The PDK used here is IHP SG13G2 with a modified .lib file: the timing, capacitance and power values were changed, while the .lef, .gds and wire RC files are unchanged. All results below are for the modified .lib, and differ from what the original PDK gives.

### config.mk
export PLATFORM = ihp-sg13g2
export DESIGN_NAME = vga_timing_gen
export DESIGN_NICKNAME = d
export VERILOG_FILES = /design/src/rtl/vga_timing_gen.sv
export SDC_FILE = /design/constraint.sdc
export NUM_CORES = 1
export LEC_CHECK = 0
export ABC_AREA = 1
export BUFFER_PORTS_ARGS = -buffer_cell sg13g2_buf_1
export CORE_MARGIN = 22
export CORE_UTILIZATION = 55
export CTS_CLUSTER_SIZE = 5
export DETAILED_ROUTE_END_ITERATION = 7
export LIB_FILES = /design/modified/sg13g2_stdcell_typ_1p20V_25C.lib
export PLACE_DENSITY = 0.79
export SYNTH_ARGS = -nofsm -noshare
export SYNTH_HDL_FRONTEND = slang
export SYNTH_SLANG_ARGS = --single-unit
### constraint.sdc
create_clock -name CLK -period 2 [get_ports CLK]
set_input_delay 0.2 -clock CLK [delete_from_list [all_inputs] [get_ports CLK]]
set_output_delay 0.2 -clock CLK [all_outputs]
set_load 0.005 [all_outputs]
### src/rtl/vga_timing_gen.sv
// Parametrised VGA/VESA timing generator: syncs, active qualifier, pixel addresses, frame/line strobes.
// Outputs lag the counters by 1+PIX_LAT pixel ticks; optional frame counter under VGA_TIMING_FRAME_CNT_EN.
module vga_timing_gen #(
    parameter int H_SYNC   = 112,
    parameter int H_BACK   = 248,
    parameter int H_ACTIVE = 1280,
    parameter int H_FRONT  = 48,
    parameter int V_SYNC   = 3,
    parameter int V_BACK   = 38,
    parameter int V_ACTIVE = 1024,
    parameter int V_FRONT  = 1,
    parameter bit HS_POL   = 1'b0,
    parameter bit VS_POL   = 1'b0,
    parameter int ADDR_W   = 11,
    parameter int PIX_LAT  = 0
) (
    input  logic              CLK,
    input  logic              RSTn,
    input  logic              Pix_En,
    input  logic              Run,
    output logic              Busy_Sig,
    output logic              HSYNC_Sig,
    output logic              VSYNC_Sig,
    output logic              Ready_Sig,
    output logic [ADDR_W-1:0] Column_Addr_Sig,
    output logic [ADDR_W-1:0] Row_Addr_Sig,
    output logic              Frame_Start_Sig,
    output logic              Line_Start_Sig
`ifdef VGA_TIMING_FRAME_CNT_EN
    ,
    output logic [15:0]       Frame_Cnt_Sig
`endif
);

    localparam int H_TOTAL = H_SYNC + H_BACK + H_ACTIVE + H_FRONT;
    localparam int V_TOTAL = V_SYNC + V_BACK + V_ACTIVE + V_FRONT;

    localparam logic [ADDR_W-1:0] L_H_LAST   = ADDR_W'(H_TOTAL - 1);
    localparam logic [ADDR_W-1:0] L_V_LAST   = ADDR_W'(V_TOTAL - 1);
    localparam logic [ADDR_W-1:0] L_HS_END   = ADDR_W'(H_SYNC);
    localparam logic [ADDR_W-1:0] L_VS_END   = ADDR_W'(V_SYNC);
    localparam logic [ADDR_W-1:0] L_HA0      = ADDR_W'(H_SYNC + H_BACK);
    localparam logic [ADDR_W-1:0] L_HA_LAST  = ADDR_W'(H_SYNC + H_BACK + H_ACTIVE - 1);
    localparam logic [ADDR_W-1:0] L_VA0      = ADDR_W'(V_SYNC + V_BACK);
    localparam logic [ADDR_W-1:0] L_VA_LAST  = ADDR_W'(V_SYNC + V_BACK + V_ACTIVE - 1);

    typedef enum logic [1:0] {S_IDLE, S_RUN, S_STOPPING} state_t;

    typedef struct packed {
        logic              hs;
        logic              vs;
        logic              rdy;
        logic [ADDR_W-1:0] col;
        logic [ADDR_W-1:0] row;
        logic              fs;
        logic              ls;
    } dec_t;

    localparam dec_t DEC_IDLE = '{hs: ~HS_POL, vs: ~VS_POL, rdy: 1'b0,
                                  col: {ADDR_W{1'b0}}, row: {ADDR_W{1'b0}},
                                  fs: 1'b0, ls: 1'b0};

    state_t            r_state;
    state_t            w_state_nxt;
    logic [ADDR_W-1:0] r_cnt_h;
    logic [ADDR_W-1:0] r_cnt_v;
    logic              w_h_last;
    logic              w_v_last;
    logic              w_busy;
    logic              w_h_act;
    logic              w_v_act;
    dec_t              w_dec;
    dec_t              r_pipe [0:PIX_LAT];

    assign w_h_last = (r_cnt_h == L_H_LAST);
    assign w_v_last = (r_cnt_v == L_V_LAST);
    assign w_busy   = (r_state != S_IDLE);

    // Stopping is only honoured on the last tick of a frame so a frame is never cut short.
    always_comb begin
        w_state_nxt = r_state;
        case (r_state)
            S_IDLE:     if (Run) w_state_nxt = S_RUN;
            S_RUN:      if (!Run) w_state_nxt = S_STOPPING;
            S_STOPPING: begin
                if (Run)
                    w_state_nxt = S_RUN;
                else if (w_h_last && w_v_last)
                    w_state_nxt = S_IDLE;
            end
            default:    w_state_nxt = S_IDLE;
        endcase
    end

    always_ff @(posedge CLK or negedge RSTn) begin
        if (!RSTn) begin
            r_state <= S_IDLE;
            r_cnt_h <= '0;
            r_cnt_v <= '0;
        end else if (Pix_En) begin
            r_state <= w_state_nxt;
            if (r_state == S_IDLE) begin
                r_cnt_h <= '0;
                r_cnt_v <= '0;
            end else if (w_h_last) begin
                r_cnt_h <= '0;
                r_cnt_v <= w_v_last ? '0 : r_cnt_v + ADDR_W'(1);
            end else begin
                r_cnt_h <= r_cnt_h + ADDR_W'(1);
            end
        end
    end

    assign w_h_act = (r_cnt_h >= L_HA0) && (r_cnt_h <= L_HA_LAST);
    assign w_v_act = (r_cnt_v >= L_VA0) && (r_cnt_v <= L_VA_LAST);

    always_comb begin
        w_dec = DEC_IDLE;
        if (w_busy) begin
            w_dec.hs  = (r_cnt_h < L_HS_END) ? HS_POL : ~HS_POL;
            w_dec.vs  = (r_cnt_v < L_VS_END) ? VS_POL : ~VS_POL;
            w_dec.rdy = w_h_act && w_v_act;
            if (w_h_act && w_v_act) begin
                w_dec.col = r_cnt_h - L_HA0;
                w_dec.row = r_cnt_v - L_VA0;
            end
            w_dec.fs  = (r_cnt_h == '0) && (r_cnt_v == '0);
            w_dec.ls  = (r_cnt_h == '0);
        end
    end

    // Stage 0 is the decode register; stages 1..PIX_LAT match downstream pixel-pipeline depth.
    always_ff @(posedge CLK or negedge RSTn) begin
        if (!RSTn) begin
            for (int i = 0; i <= PIX_LAT; i++) r_pipe[i] <= DEC_IDLE;
        end else if (Pix_En) begin
            r_pipe[0] <= w_dec;
            for (int i = 1; i <= PIX_LAT; i++) r_pipe[i] <= r_pipe[i-1];
        end
    end

    assign Busy_Sig        = w_busy;
    assign HSYNC_Sig       = r_pipe[PIX_LAT].hs;
    assign VSYNC_Sig       = r_pipe[PIX_LAT].vs;
    assign Ready_Sig       = r_pipe[PIX_LAT].rdy;
    assign Column_Addr_Sig = r_pipe[PIX_LAT].col;
    assign Row_Addr_Sig    = r_pipe[PIX_LAT].row;
    assign Frame_Start_Sig = r_pipe[PIX_LAT].fs;
    assign Line_Start_Sig  = r_pipe[PIX_LAT].ls;

`ifdef VGA_TIMING_FRAME_CNT_EN
    logic [15:0] r_frame_cnt;

    always_ff @(posedge CLK or negedge RSTn) begin
        if (!RSTn)
            r_frame_cnt <= '0;
        else if (Pix_En && w_dec.fs)
            r_frame_cnt <= r_frame_cnt + 16'd1;
    end

    assign Frame_Cnt_Sig = r_frame_cnt;
`endif

endmodule

### ihp-sg13g2_excerpts/config.mk
# From ihp-sg13g2/config.mk (excerpt)
# The design's config.mk overrides what is set with ?=.
export DONT_USE_CELLS += \
sg13g2_lgcp_1 \
sg13g2_sighold \
sg13g2_slgcp_1 \
sg13g2_dfrbp_2
export CORE_MARGIN ?= 17.5
export PLACE_DENSITY ?= 0.65
export MIN_ROUTING_LAYER    ?= Metal2
export MAX_ROUTING_LAYER    ?= Metal5
### ihp-sg13g2_excerpts/tech.lef
# From ihp-sg13g2/lef/sg13g2_tech.lef (excerpt)
LAYER Metal1
  TYPE ROUTING ;
  DIRECTION HORIZONTAL ;
  PITCH 0.42 ;
  WIDTH 0.16 ;
END Metal1
LAYER Metal2
  TYPE ROUTING ;
  DIRECTION VERTICAL ;
  PITCH 0.48 ;
  WIDTH 0.20 ;
END Metal2
LAYER Metal3
  TYPE ROUTING ;
  DIRECTION HORIZONTAL ;
  PITCH 0.42 ;
  WIDTH 0.20 ;
END Metal3
LAYER Metal4
  TYPE ROUTING ;
  DIRECTION VERTICAL ;
  PITCH 0.48 ;
  WIDTH 0.20 ;
END Metal4
LAYER Metal5
  TYPE ROUTING ;
  DIRECTION HORIZONTAL ;
  PITCH 0.42 ;
  WIDTH 0.20 ;
END Metal5
# From ihp-sg13g2/lef/sg13g2_stdcell.lef (excerpt)
SITE CoreSite
  CLASS CORE ;
  SIZE 0.48 BY 3.78 ;
END CoreSite
### ihp-sg13g2_excerpts/setRC.tcl
# From ihp-sg13g2/setRC.tcl (excerpt)
# Resistance in kohm and capacitance in pF, per um of wire. Final timing uses extracted values instead.
set_layer_rc -layer Metal2 -resistance 2.53519E-03 -capacitance 1.69121E-04
set_layer_rc -layer Metal3 -resistance 1.54329E-03 -capacitance 1.82832E-04
set_layer_rc -layer Metal4 -resistance 6.31424E-04 -capacitance 1.66454E-04
set_layer_rc -layer Metal5 -resistance 6.84051E-04 -capacitance 8.57431E-05
set_wire_rc -signal -resistance 2.07259E-03 -capacitance 1.73072E-04
set_wire_rc -clock -resistance 2.48603E-03 -capacitance 1.44812E-04
### ihp-sg13g2_excerpts/modified/cells.lib
/* modified .lib: these are not the original PDK's values */
/* An excerpt, not the whole library; the values are the modified ones that the flow read. Cells:
   for some kinds of gate, the type with the most instances after synthesis. It also covers part of
   the worst setup path after layout. Delay tables are given for some arcs of that path, cut to the
   rows and columns near its slews and loads. Further tables are examples, with their first few
   index points only. Other cells, attributes and tables are omitted. */
/* /design/modified/sg13g2_stdcell_typ_1p20V_25C.lib (modified) */
library (sg13g2_stdcell_typ_1p20V_25C) {
  delay_model : table_lookup;
  capacitive_load_unit (1,pf);
  leakage_power_unit : "1pW";
  time_unit : "1ns";
  voltage_unit : "1V";
  nom_voltage : 1.2;
  power_lut_template (POWER_7x7ds1) {
    variable_1 : input_transition_time;
    variable_2 : total_output_net_capacitance;
  }
  lu_table_template (TIMING_DELAY_7x7ds1) {
    variable_1 : input_net_transition;
    variable_2 : total_output_net_capacitance;
  }
  power_lut_template (passive_POWER_7x1ds1) {
    variable_1 : input_transition_time;
  }
  cell (sg13g2_a21oi_2) {
    area : 14.5152;
    cell_leakage_power : 361.735;
    pin (Y) {
      direction : "output";
      function : "!((A1*A2)+B1)";
      timing () {
        related_pin : "A1";
        timing_sense : negative_unate;
        timing_type : combinational;
        cell_fall (TIMING_DELAY_7x7ds1) {
          index_1 ("0.0966, 0.174");
          index_2 ("0.0468, 0.078");
          values ( \
            "0.0948564, 0.129771", \
            "0.114744, 0.151669" \
          );
        }
      }
      internal_power () {
        related_pin : "B1";
        rise_power (POWER_7x7ds1) {
          index_1 ("0.0186, 0.0966");
          index_2 ("0.001, 0.0468, 0.078");
          values ( \
            "0.00345204, 0.0042462, 0.00418147", \
            "0.00344137, 0.0039027, 0.00386156" \
          );
        }
      }
    }
    pin (A1) {
      direction : "input";
      capacitance : 0.00558052;
      rise_capacitance : 0.00552779;
      fall_capacitance : 0.00563324;
    }
    pin (A2) {
      direction : "input";
      capacitance : 0.00583707;
      rise_capacitance : 0.00592451;
      fall_capacitance : 0.00574963;
    }
    pin (B1) {
      direction : "input";
      capacitance : 0.00541451;
      rise_capacitance : 0.00555038;
      fall_capacitance : 0.00527862;
    }
  }
  cell (sg13g2_and2_1) {
    area : 9.072;
    cell_leakage_power : 181.645;
    pin (X) {
      direction : "output";
      function : "(A*B)";
      timing () {
        related_pin : "A";
        timing_sense : positive_unate;
        timing_type : combinational;
        cell_rise (TIMING_DELAY_7x7ds1) {
          index_1 ("0.0186, 0.0966");
          index_2 ("0.001, 0.0234, 0.039");
          values ( \
            "0.0556899, 0.113469, 0.150179", \
            "0.0827292, 0.141326, 0.177972" \
          );
        }
      }
    }
    pin (A) {
      direction : "input";
      capacitance : 0.00368671;
      rise_capacitance : 0.00368934;
      fall_capacitance : 0.00368407;
    }
    pin (B) {
      direction : "input";
      capacitance : 0.00367737;
      rise_capacitance : 0.00375477;
      fall_capacitance : 0.00359997;
    }
  }
  cell (sg13g2_buf_1) {
    area : 7.2576;
    pin (X) {
      direction : "output";
      function : "A";
      timing () {
        related_pin : "A";
        timing_sense : positive_unate;
        timing_type : combinational;
        cell_rise (TIMING_DELAY_7x7ds1) {
          index_1 ("0.0186, 0.0966, 0.174");
          index_2 ("0.0234, 0.039, 0.0648");
          values ( \
            "0.0899457, 0.123935, 0.180039", \
            "0.116398, 0.150443, 0.206458", \
            "0.133208, 0.167188, 0.223298" \
          );
        }
      }
    }
    pin (A) {
      direction : "input";
      capacitance : 0.00296504;
      rise_capacitance : 0.00300348;
      fall_capacitance : 0.00292661;
    }
  }
  cell (sg13g2_buf_8) {
    area : 23.5872;
    cell_leakage_power : 1544.7;
    pin (X) {
      direction : "output";
      function : "A";
    }
    pin (A) {
      direction : "input";
      capacitance : 0.0112212;
      rise_capacitance : 0.0114086;
      fall_capacitance : 0.0110338;
    }
  }
  cell (sg13g2_dfrbpq_1) {
    area : 48.9888;
    cell_leakage_power : 1337.55;
    pin (Q) {
      direction : "output";
      function : "IQ";
      timing () {
        related_pin : "CLK";
        timing_sense : non_unate;
        timing_type : rising_edge;
        cell_rise (TIMING_DELAY_7x7ds1) {
          index_1 ("0.0186, 0.0966");
          index_2 ("0.0234, 0.039, 0.0648, 0.108");
          values ( \
            "0.1994, 0.238385, 0.303068, 0.410656", \
            "0.233732, 0.272821, 0.337181, 0.44484" \
          );
        }
      }
    }
    pin (CLK) {
      direction : "input";
      capacitance : 0.00288047;
      rise_capacitance : 0.00308812;
      fall_capacitance : 0.0026382;
      internal_power () {
        rise_power (passive_POWER_7x1ds1) {
          index_1 ("0.0186, 0.0966");
          values ( \
            "0.0101631, 0.00980766" \
          );
        }
      }
    }
    pin (D) {
      direction : "input";
      capacitance : 0.0014764;
      rise_capacitance : 0.00146591;
      fall_capacitance : 0.00148691;
    }
    pin (RESET_B) {
      direction : "input";
      capacitance : 0.00529013;
      rise_capacitance : 0.00530045;
      fall_capacitance : 0.00528152;
    }
    ff (IQ,IQN) {
      clear : "RESET_B'";
      clocked_on : "CLK";
      next_state : "D";
    }
  }
  cell (sg13g2_inv_1) {
    area : 5.4432;
    cell_leakage_power : 84.4243;
    pin (Y) {
      direction : "output";
      function : "!(A)";
    }
    pin (A) {
      direction : "input";
      capacitance : 0.00318287;
      rise_capacitance : 0.00324031;
      fall_capacitance : 0.00312544;
    }
  }
  cell (sg13g2_inv_4) {
    area : 10.8864;
    pin (Y) {
      direction : "output";
      function : "!(A)";
      timing () {
        related_pin : "A";
        timing_sense : negative_unate;
        timing_type : combinational;
        cell_rise (TIMING_DELAY_7x7ds1) {
          index_1 ("0.0186, 0.0966");
          index_2 ("0.001, 0.0936, 0.156");
          values ( \
            "0.0158745, 0.0801891, 0.121425", \
            "0.0295127, 0.120483, 0.163315" \
          );
        }
      }
    }
    pin (A) {
      direction : "input";
      capacitance : 0.0124554;
      rise_capacitance : 0.0126788;
      fall_capacitance : 0.012232;
    }
  }
  cell (sg13g2_nand2_1) {
    area : 7.2576;
    cell_leakage_power : 134.055;
    pin (Y) {
      direction : "output";
      function : "!(A*B)";
    }
    pin (A) {
      direction : "input";
      capacitance : 0.00279935;
      rise_capacitance : 0.00283981;
      fall_capacitance : 0.00275889;
    }
    pin (B) {
      direction : "input";
      capacitance : 0.00288878;
      rise_capacitance : 0.00300315;
      fall_capacitance : 0.00277439;
    }
  }
  cell (sg13g2_nand3_1) {
    area : 9.072;
    pin (Y) {
      direction : "output";
      function : "!(A*B*C)";
      timing () {
        related_pin : "A";
        timing_sense : negative_unate;
        timing_type : combinational;
        cell_fall (TIMING_DELAY_7x7ds1) {
          index_1 ("0.0186, 0.0966, 0.174");
          index_2 ("0.001, 0.0234");
          values ( \
            "0.0412938, 0.169428", \
            "0.0652554, 0.204056", \
            "0.0804952, 0.237189" \
          );
        }
      }
    }
    pin (A) {
      direction : "input";
      capacitance : 0.00279338;
      rise_capacitance : 0.00282827;
      fall_capacitance : 0.00275849;
    }
    pin (B) {
      direction : "input";
      capacitance : 0.00291921;
      rise_capacitance : 0.00302146;
      fall_capacitance : 0.00281695;
    }
    pin (C) {
      direction : "input";
      capacitance : 0.00288979;
      rise_capacitance : 0.00300724;
      fall_capacitance : 0.00277235;
    }
  }
  cell (sg13g2_nor2_1) {
    area : 7.2576;
    cell_leakage_power : 182.432;
    pin (Y) {
      direction : "output";
      function : "!(A+B)";
      internal_power () {
        related_pin : "B";
        rise_power (POWER_7x7ds1) {
          index_1 ("0.0186, 0.0966, 0.174");
          index_2 ("0.001, 0.0234, 0.039");
          values ( \
            "0.00133116, 0.00158014, 0.00158163", \
            "0.00128145, 0.00142919, 0.00145036", \
            "0.00137328, 0.00141601, 0.00142736" \
          );
        }
      }
    }
    pin (A) {
      direction : "input";
      capacitance : 0.00416573;
      rise_capacitance : 0.00412669;
      fall_capacitance : 0.00420478;
    }
    pin (B) {
      direction : "input";
      capacitance : 0.00399911;
      rise_capacitance : 0.00410009;
      fall_capacitance : 0.00389812;
    }
  }
  cell (sg13g2_nor3_1) {
    area : 9.072;
    pin (Y) {
      direction : "output";
      function : "!(A+B+C)";
      timing () {
        related_pin : "C";
        timing_sense : negative_unate;
        timing_type : combinational;
        cell_rise (TIMING_DELAY_7x7ds1) {
          index_1 ("0.0186, 0.0966");
          index_2 ("0.001, 0.0234");
          values ( \
            "0.0296838, 0.138188", \
            "0.0431611, 0.154073" \
          );
        }
      }
    }
    pin (A) {
      direction : "input";
      capacitance : 0.00412504;
      rise_capacitance : 0.00406908;
      fall_capacitance : 0.00418099;
    }
    pin (B) {
      direction : "input";
      capacitance : 0.0041405;
      rise_capacitance : 0.00412733;
      fall_capacitance : 0.00415368;
    }
    pin (C) {
      direction : "input";
      capacitance : 0.0039713;
      rise_capacitance : 0.00407737;
      fall_capacitance : 0.00386524;
    }
  }
  cell (sg13g2_o21ai_1) {
    area : 9.072;
    cell_leakage_power : 188.694;
    pin (Y) {
      direction : "output";
      function : "!((A1+A2)*B1)";
      timing () {
        related_pin : "A1";
        timing_sense : negative_unate;
        timing_type : combinational;
        cell_rise (TIMING_DELAY_7x7ds1) {
          index_1 ("0.0186, 0.0966, 0.174");
          index_2 ("0.001, 0.0234");
          values ( \
            "0.051468, 0.172193", \
            "0.0734182, 0.197145", \
            "0.0876907, 0.218499" \
          );
        }
      }
    }
    pin (A1) {
      direction : "input";
      capacitance : 0.00438302;
      rise_capacitance : 0.00450343;
      fall_capacitance : 0.0042626;
    }
    pin (A2) {
      direction : "input";
      capacitance : 0.00434278;
      rise_capacitance : 0.0045858;
      fall_capacitance : 0.00409976;
    }
    pin (B1) {
      direction : "input";
      capacitance : 0.00417252;
      rise_capacitance : 0.00428951;
      fall_capacitance : 0.00405553;
    }
  }
  cell (sg13g2_tielo) {
    area : 7.2576;
    cell_leakage_power : 90.2429;
    pin (L_LO) {
      direction : "output";
      function : "0";
    }
  }
  cell (sg13g2_xnor2_1) {
    area : 14.5152;
    cell_leakage_power : 260.988;
    pin (Y) {
      direction : "output";
      function : "!(A^B)";
      timing () {
        related_pin : "A";
        timing_sense : non_unate;
        timing_type : combinational;
        cell_rise (TIMING_DELAY_7x7ds1) {
          index_1 ("0.0186, 0.0966, 0.174");
          index_2 ("0.001, 0.0234, 0.039");
          values ( \
            "0.0456927, 0.156589, 0.232131", \
            "0.0688278, 0.18361, 0.259458", \
            "0.0831996, 0.206948, 0.283452" \
          );
        }
      }
    }
    pin (A) {
      direction : "input";
      capacitance : 0.0059591;
      rise_capacitance : 0.00599428;
      fall_capacitance : 0.00592392;
    }
    pin (B) {
      direction : "input";
      capacitance : 0.00539361;
      rise_capacitance : 0.00541619;
      fall_capacitance : 0.00537103;
    }
  }
}
Results with the modified .lib:
=== After elaboration in Yosys (flattened, before gate mapping) ===
Index checks and enable logic that the tools add are counted.

* Register bits after elaboration: 51
* Output and inout bits: 28
* Logic and storage cells: 53

* Add/sub/neg operators: 4
* $lt $le $gt $ge: 6
* Eq/ne operators: 7
* Muxes and demuxes: 14
* Reduce and logical (&&, ||, !) cells: 12

{| class="wikitable"
|+ Operators with widths
! cell !! number
|-
| $mux W11 || 5
|-
| $mux W27 || 1
|-
| $add A11 B1 Y11 const B || 2
|-
| $eq A11 B11 Y1 const B || 2
|-
| $le A11 B11 Y1 const B || 2
|-
| $logic_not A11 Y1 || 2
|-
| $mux W22 || 1
|-
| $ge A11 B6 Y1 const B || 1
|-
| $ge A11 B9 Y1 const B || 1
|-
| $lt A11 B2 Y1 const B || 1
|-
| $lt A11 B7 Y1 const B || 1
|-
| $sub A11 B6 Y11 const B || 1
|-
| $sub A11 B9 Y11 const B || 1
|-
| $mux W2 || 4
|-
| $pmux W2 S3 || 1
|-
| $logic_and A1 B1 Y1 || 5
|-
| $ne A2 B2 Y1 const B || 2
|-
| $reduce_and A4 Y1 || 1
|-
| $reduce_bool A2 Y1 || 2
|-
| $ne A3 B3 Y1 const B || 1
|-
| $eq A2 B1 Y1 const B || 1
|-
| $eq A2 B2 Y1 const B || 1
|-
| $logic_not A2 Y1 || 1
|-
| $mux W1 || 2
|-
| $reduce_and A2 Y1 || 1
|}

=== Logic depth before layout (Yosys ltp) ===
* Depth in word-level cells: 5
* Gate-level depth with buffers: 11

=== Worst setup path after synthesis ===
Ideal clock, no wire load.

* Path kind: reg2reg
* Start point: register r_cnt_v[5]
* End point: register r_pipe, in the netlist Column_Addr_Sig[1]
* Arrival: 716 ps
* Slack: 1183 ps
* Cell stages (with the launch flop): 12
* Path buffers: 1
* Cell sequence: dfrbpq_1 > inv_8 > nor2b_2 > nand2_2 > nor2b_2 > a21oi_2 > nor2b_2 > nor2b_1 > nor3_2 > buf_8 > a21oi_2 > inv_2

* Cells in the longest elaborated chain, start to end: 5
* Elaborated cells on any way between the ends: 6
* Classes of those cells: 2 x order compare; 2 x mux; 2 x reduce/logical

{| class="wikitable"
|+ RTL lines
! element !! line !! source
|-
| from (decl) || 66 || <nowiki>logic [ADDR_W-1:0] r_cnt_v;</nowiki>
|-
| from (signal assigned) || 107 || <nowiki>r_cnt_v <= w_v_last ? '0 : r_cnt_v + ADDR_W'(1);</nowiki>
|-
| $ge A11 B6 Y1 or $le A11 B11 Y1 (tied branches) || 115 || <nowiki>assign w_v_act = (r_cnt_v >= L_VA0) && (r_cnt_v <= L_VA_LAST);</nowiki>
|-
| $logic_and A1 B1 Y1 * || 115 ||
|-
| $logic_and A1 B1 Y1 * || 123 || <nowiki>if (w_h_act && w_v_act) begin</nowiki>
|-
| $mux W22 * || 123 ||
|-
| $mux W27 * || 119 || <nowiki>if (w_busy) begin</nowiki>
|-
| to (decl) || 73 || <nowiki>dec_t r_pipe [0:PIX_LAT];</nowiki>
|}

Every way passes the cells marked *; elsewhere a longest branch is shown, timed or not.
A chain may end at the register's enable or synchronous reset.

=== Final worst setup path ===
* Start point: register r_cnt_h[4]
* End point: register r_cnt_v[3]

* Cells in the longest elaborated chain, start to end: 3

{| class="wikitable"
|+ RTL lines
! element !! line !! source
|-
| from (decl) || 65 || <nowiki>logic [ADDR_W-1:0] r_cnt_h;</nowiki>
|-
| from (signal assigned) || 109 || <nowiki>r_cnt_h <= r_cnt_h + ADDR_W'(1);</nowiki>
|-
| $eq A11 B11 Y1 || 75 || <nowiki>assign w_h_last = (r_cnt_h == L_H_LAST);</nowiki>
|-
| $reduce_bool A2 Y1 (no line) || -- ||
|-
| $reduce_and A2 Y1 (no line) || -- ||
|}

Every way passes these cells.

=== Cells and area after synthesis, for the excerpt's cell types ===
{| class="wikitable"
|+ Cells by type
! cell !! number !! total area (µm²)
|-
| inv_1 || 57 || 310.3
|-
| nor2_1 || 54 || 391.9
|-
| dfrbpq_1 || 50 || 2449.4
|-
| nor3_1 || 27 || 244.9
|-
| a21oi_2 || 23 || 333.8
|-
| xnor2_1 || 10 || 145.2
|-
| nand2_1 || 9 || 65.3
|-
| nand3_1 || 8 || 72.6
|-
| buf_8 || 4 || 94.3
|-
| buf_1 || 4 || 29.0
|-
| inv_4 || 3 || 32.7
|-
| and2_1 || 1 || 9.1
|-
| o21ai_1 || 1 || 9.1
|-
| tielo || 1 || 7.3
|-
| types not in the excerpt (14) || 113 || 1097.6
|-
| all cells || 365 || 5292.5
|}

=== Slew, load and delay along the final worst setup path ===
Extracted parasitics: loads include the wires, and delays are computed at the effective capacitance, not at the whole load.

* Path kind: reg2reg
* Launch clock arrival: 0.1875 ns

{| class="wikitable"
|+ Arcs
! cell !! timing arc !! edge in and out !! input wire delay (ns) !! slew at the input (ns) !! load (pF) !! cell delay (ns) !! output arrival (ns)
|-
| dfrbpq_1 || CLK to Q || rise to rise || 0.0000 || 0.0412 || 0.0393 || 0.2486 || 0.4361
|-
| inv_1 || A to Y || rise to fall || 0.0008 || 0.1478 || 0.0090 || 0.0761 || 0.5130
|-
| nor2_1 || B to Y || fall to rise || 0.0000 || 0.0535 || 0.0039 || 0.0344 || 0.5474
|-
| nand3_1 || A to Y || rise to fall || 0.0000 || 0.0304 || 0.0062 || 0.0753 || 0.6227
|-
| nor3_1 || C to Y || fall to rise || 0.0001 || 0.0776 || 0.0160 || 0.1135 || 0.7363
|-
| a21oi_2 || A1 to Y || rise to fall || 0.0002 || 0.1250 || 0.0482 || 0.1031 || 0.8396
|-
| inv_4 || A to Y || fall to rise || 0.0014 || 0.0869 || 0.0369 || 0.0616 || 0.9025
|-
| buf_1 || A to X || rise to rise || 0.0002 || 0.0520 || 0.0443 || 0.1464 || 1.0491
|-
| nand2_1 || A to Y || rise to fall || 0.0004 || 0.1446 || 0.0036 || 0.0711 || 1.1206
|-
| a22oi_1 || B2 to Y || fall to rise || 0.0000 || 0.0509 || 0.0037 || 0.0414 || 1.1621
|}

* Arrival: 1.1621 ns
* Data required time: 2.0810 ns
* Slack: 0.9189 ns

Results with the modified .lib:
==> impl_metrics.env <==
export IMPL_tapCellCount=0
export IMPL_ant_nets=0
export IMPL_cts_tree="built"
export IMPL_sw_frac_of_total=0.317
export IMPL_status="finished, final reports clean"
export IMPL_synth_ff_type="dfrbpq_1"
export IMPL_grt_max_degree=9
export IMPL_ctsResizeCount=0
export IMPL_start_util=0.572
export IMPL_rows=25
export IMPL_chipWidth_um=142
export IMPL_crit_path_end_kind="flip-flop"
export IMPL_slowest_delay_ns=0.25
export IMPL_ir_drop_mv=3.83
export IMPL_h_tree_depth=3
export IMPL_path_clk_slew_ns=0.04
export IMPL_hold_viol=0
export IMPL_rsz0062_at_grt="false"
export IMPL_power_leakage_nw=428
export IMPL_cts_setup_buffers=0
export IMPL_numCtsBuffers=9
export IMPL_syn_avg_cell_area_um2=14.5
export IMPL_synth_cell_types=28
export IMPL_maxCapViolations=0
export IMPL_globalRouteTotalUtil=0.0599
export IMPL_core_area_mm2=0.00925
export IMPL_crit_required_ns=2.08
export IMPL_pwr_share_clk=0.138
export IMPL_gp_congestion=0.490
export IMPL_io_buffers=30
export IMPL_avgViaCountPerCell=5.45
export IMPL_fin_crit_ns=1.08
export IMPL_clock_latency_ns=0.19
export IMPL_crit_path_top_delay_cell="dfrbpq_1"
export IMPL_synthCells=365
export IMPL_synthToLayoutAreaGrowth_pct=7.13
export IMPL_drv_fanout=0
export IMPL_grt_antenna_before_repair=0
export IMPL_drive_above_1_share=0.194
export IMPL_fin_crit_sh=0.541
export IMPL_ctsHoldBuffers=0
export IMPL_yosysSeqAreaShare=0.463
export IMPL_p_int_w=0.00167
export IMPL_drt_wirelength_per_cell_um=19.8
export IMPL_fin_skew_ns=0.00522
export IMPL_pwr_share_seq=0.627
export IMPL_cts_sinks=50
export IMPL_die_height_um=142
export IMPL_finalMaxSlewViolations=0
export IMPL_crit_chain="inv_1, nor2_1, nand3_1, nor3_1, a21oi_2, inv_4, buf_1, nand2_1, a22oi_1"
export IMPL_startpoint_type="flip-flop"
export IMPL_synth_net_count=369
export IMPL_hp_class="in -> reg"
export IMPL_ys_seq_elements=50
export IMPL_ios=32
export IMPL_via_count=2280
export IMPL_fin_setup_tns_ns=0
export IMPL_dr_pass1_iters=4
export IMPL_cts_root_buf="buf_4"
export IMPL_dieArea_mm2=0.0202
export IMPL_slew_headroom=0.919
export IMPL_power_density_mw_per_mm2=432
export IMPL_drtIter0Drc=113
export IMPL_timing_fmax_mhz=925
export IMPL_drc_errors=0
export IMPL_final_cell_area_mm2=0.00567
export IMPL_dpl_cell_area_mm2=0.00550
export IMPL_routed_wl_mm=8.29
export IMPL_tightestPinTransition_ns=0.203
export IMPL_cts_path_max_buffers=2
export IMPL_overflow=0
export IMPL_hpwl_mm=6.69
export IMPL_first_global_vias=2314
export IMPL_setup_viol=0
export IMPL_nets=418
export IMPL_antenna_cells=0
export IMPL_synth_warnings=1
export IMPL_grt_pass1_wl_mm=13.5
export IMPL_crit_type="reg -> reg"
export IMPL_finish_utilization=0.613
export IMPL_arrival_ns=1.16
export IMPL_critPathMaxFanout=8
export IMPL_power_frac_comb=0.235
export IMPL_syn_area_mm2=0.00529
export IMPL_p_switching_w=0.000776
-- worst max-delay path: cells and delay by family (launching register included) --
kind	cells	cell delay, ns
flip-flops	1	0.25
AND/OR/NAND/NOR	4	0.29
buffers and inverters	3	0.29
AO/OA/AOI/OAI	2	0.14
-- cells by family (layout without fill, tap and decap cells) --
group,count (synthesis),after routing,synth area share
and+or+nand+nor,154,154,0.256
buffers and inverters,95,148,0.129
AOI/OAI and AO/OA,55,55,0.123
DFF,50,50,0.463
xor gates and xnor gates,10,10,0.0274
other,1,1,0.00137
-- synth_stat cells, types with 2 or more instances --
master     n  area [um2]
nor3_1    27         245
nor2_1    54         392
inv_1     57         310
nor2b_2    5        63.5
nor2b_1   31         281
a21oi_2   23         334
nor2_2     6        65.3
buf_8      4        94.3
nand2_2    5        54.4
a21oi_1   22         200
nor3_2     4        65.3
inv_4      3        32.7
a21o_1     3        38.1
inv_2     25         181
buf_1      4        29.0
nand3_1    8        72.6
nand2_1    9        65.3
a221oi_1   2        29.0
a22oi_1    4        43.4
xnor2_1   10         145
dfrbpq_1  50        2450
nand4_1    3        32.7
-- sequential cells by signal, summed over array words and instances, names as in the netlist --
signal           flops
r_state              2
Line_Start_Sig       1
HSYNC_Sig            1
Row_Addr_Sig        10
r_cnt_h             11
VSYNC_Sig            1
Column_Addr_Sig     11
r_cnt_v             11
Frame_Start_Sig      1
Ready_Sig            1
-- final cells by class --
cell class / instances / area (um2)
tie: 1 / 7.26
timing repair buffer: 47 / 341
sequential: 50 / 2450
fill: 480 / 3580
multi-input combinational: 219 / 2160
clock buffer: 15 / 174
inverter: 86 / 543
-- per-layer routing --
layer,wire length [um],global-route usage
Metal2,4060,0.138
Metal3,4060,0.105
Metal4,170,0
Metal5,0,0
-- cell usage in the layout (no fill, tap or decap) --
cell type  count
inv_1         57
nor2_1        54
buf_1         53
dfrbpq_1      50
nor2b_1       31
nor3_1        27
inv_2         25
a21oi_2       23
a21oi_1       22
xnor2_1       10
nand2_1        9
buf_4          9
nand3_1        8
nor2_2         6
nand2_2        5
nor2b_2        5
nor3_2         4
a22oi_1        4
inv_4          3
nand4_1        3
a21o_1         3
a221oi_1       2
inv_8          1
nor4_1         1
and2_1         1
o21ai_1        1
tielo          1
-- path summary, 6_finish.rpt --
kind                       depth (start not counted)                 end           start  slack [ns]
setup / recovery                                   9          r_cnt_v[3]      r_cnt_h[4]        0.92
hold / removal                                     4     Frame_Start_Sig          Pix_En        0.19
setup reg to reg                                   9          r_cnt_v[3]      r_cnt_h[4]        0.92
hold reg to reg                                    2      Line_Start_Sig  Line_Start_Sig        0.25
max in group asynchronous                          3  Column_Addr_Sig[7]            RSTn        1.34
min in group asynchronous                          1     Row_Addr_Sig[1]            RSTn        0.26
-- power groups by stage --
stage                     combinational (W)  clock (W)  sequential [W]
after floorplan                    0.000439          0         0.00153
after global placement             0.000573          0         0.00155
after detailed placement           0.000580          0         0.00155
after CTS                          0.000583   0.000346         0.00153
after global routing               0.000655   0.000378         0.00155
final                              0.000575   0.000339         0.00154
-- stage by stage --
stage | instances | total power, W | hold WS, ns | worst slack, ns
after global placement | 403 | 0.00212 | 0.243 | 0.946
final | 418 | 0.00245 | 0.190 | 0.919
after global routing | 418 | 0.00258 | 0.180 | 0.813
after CTS | 418 | 0.00246 | 0.181 | 0.926
after floorplan | 365 | 0.00197 | 0.235 | 1.18
after detailed placement | 403 | 0.00213 | 0.244 | 0.907
(Power assumes the default switching activity.)
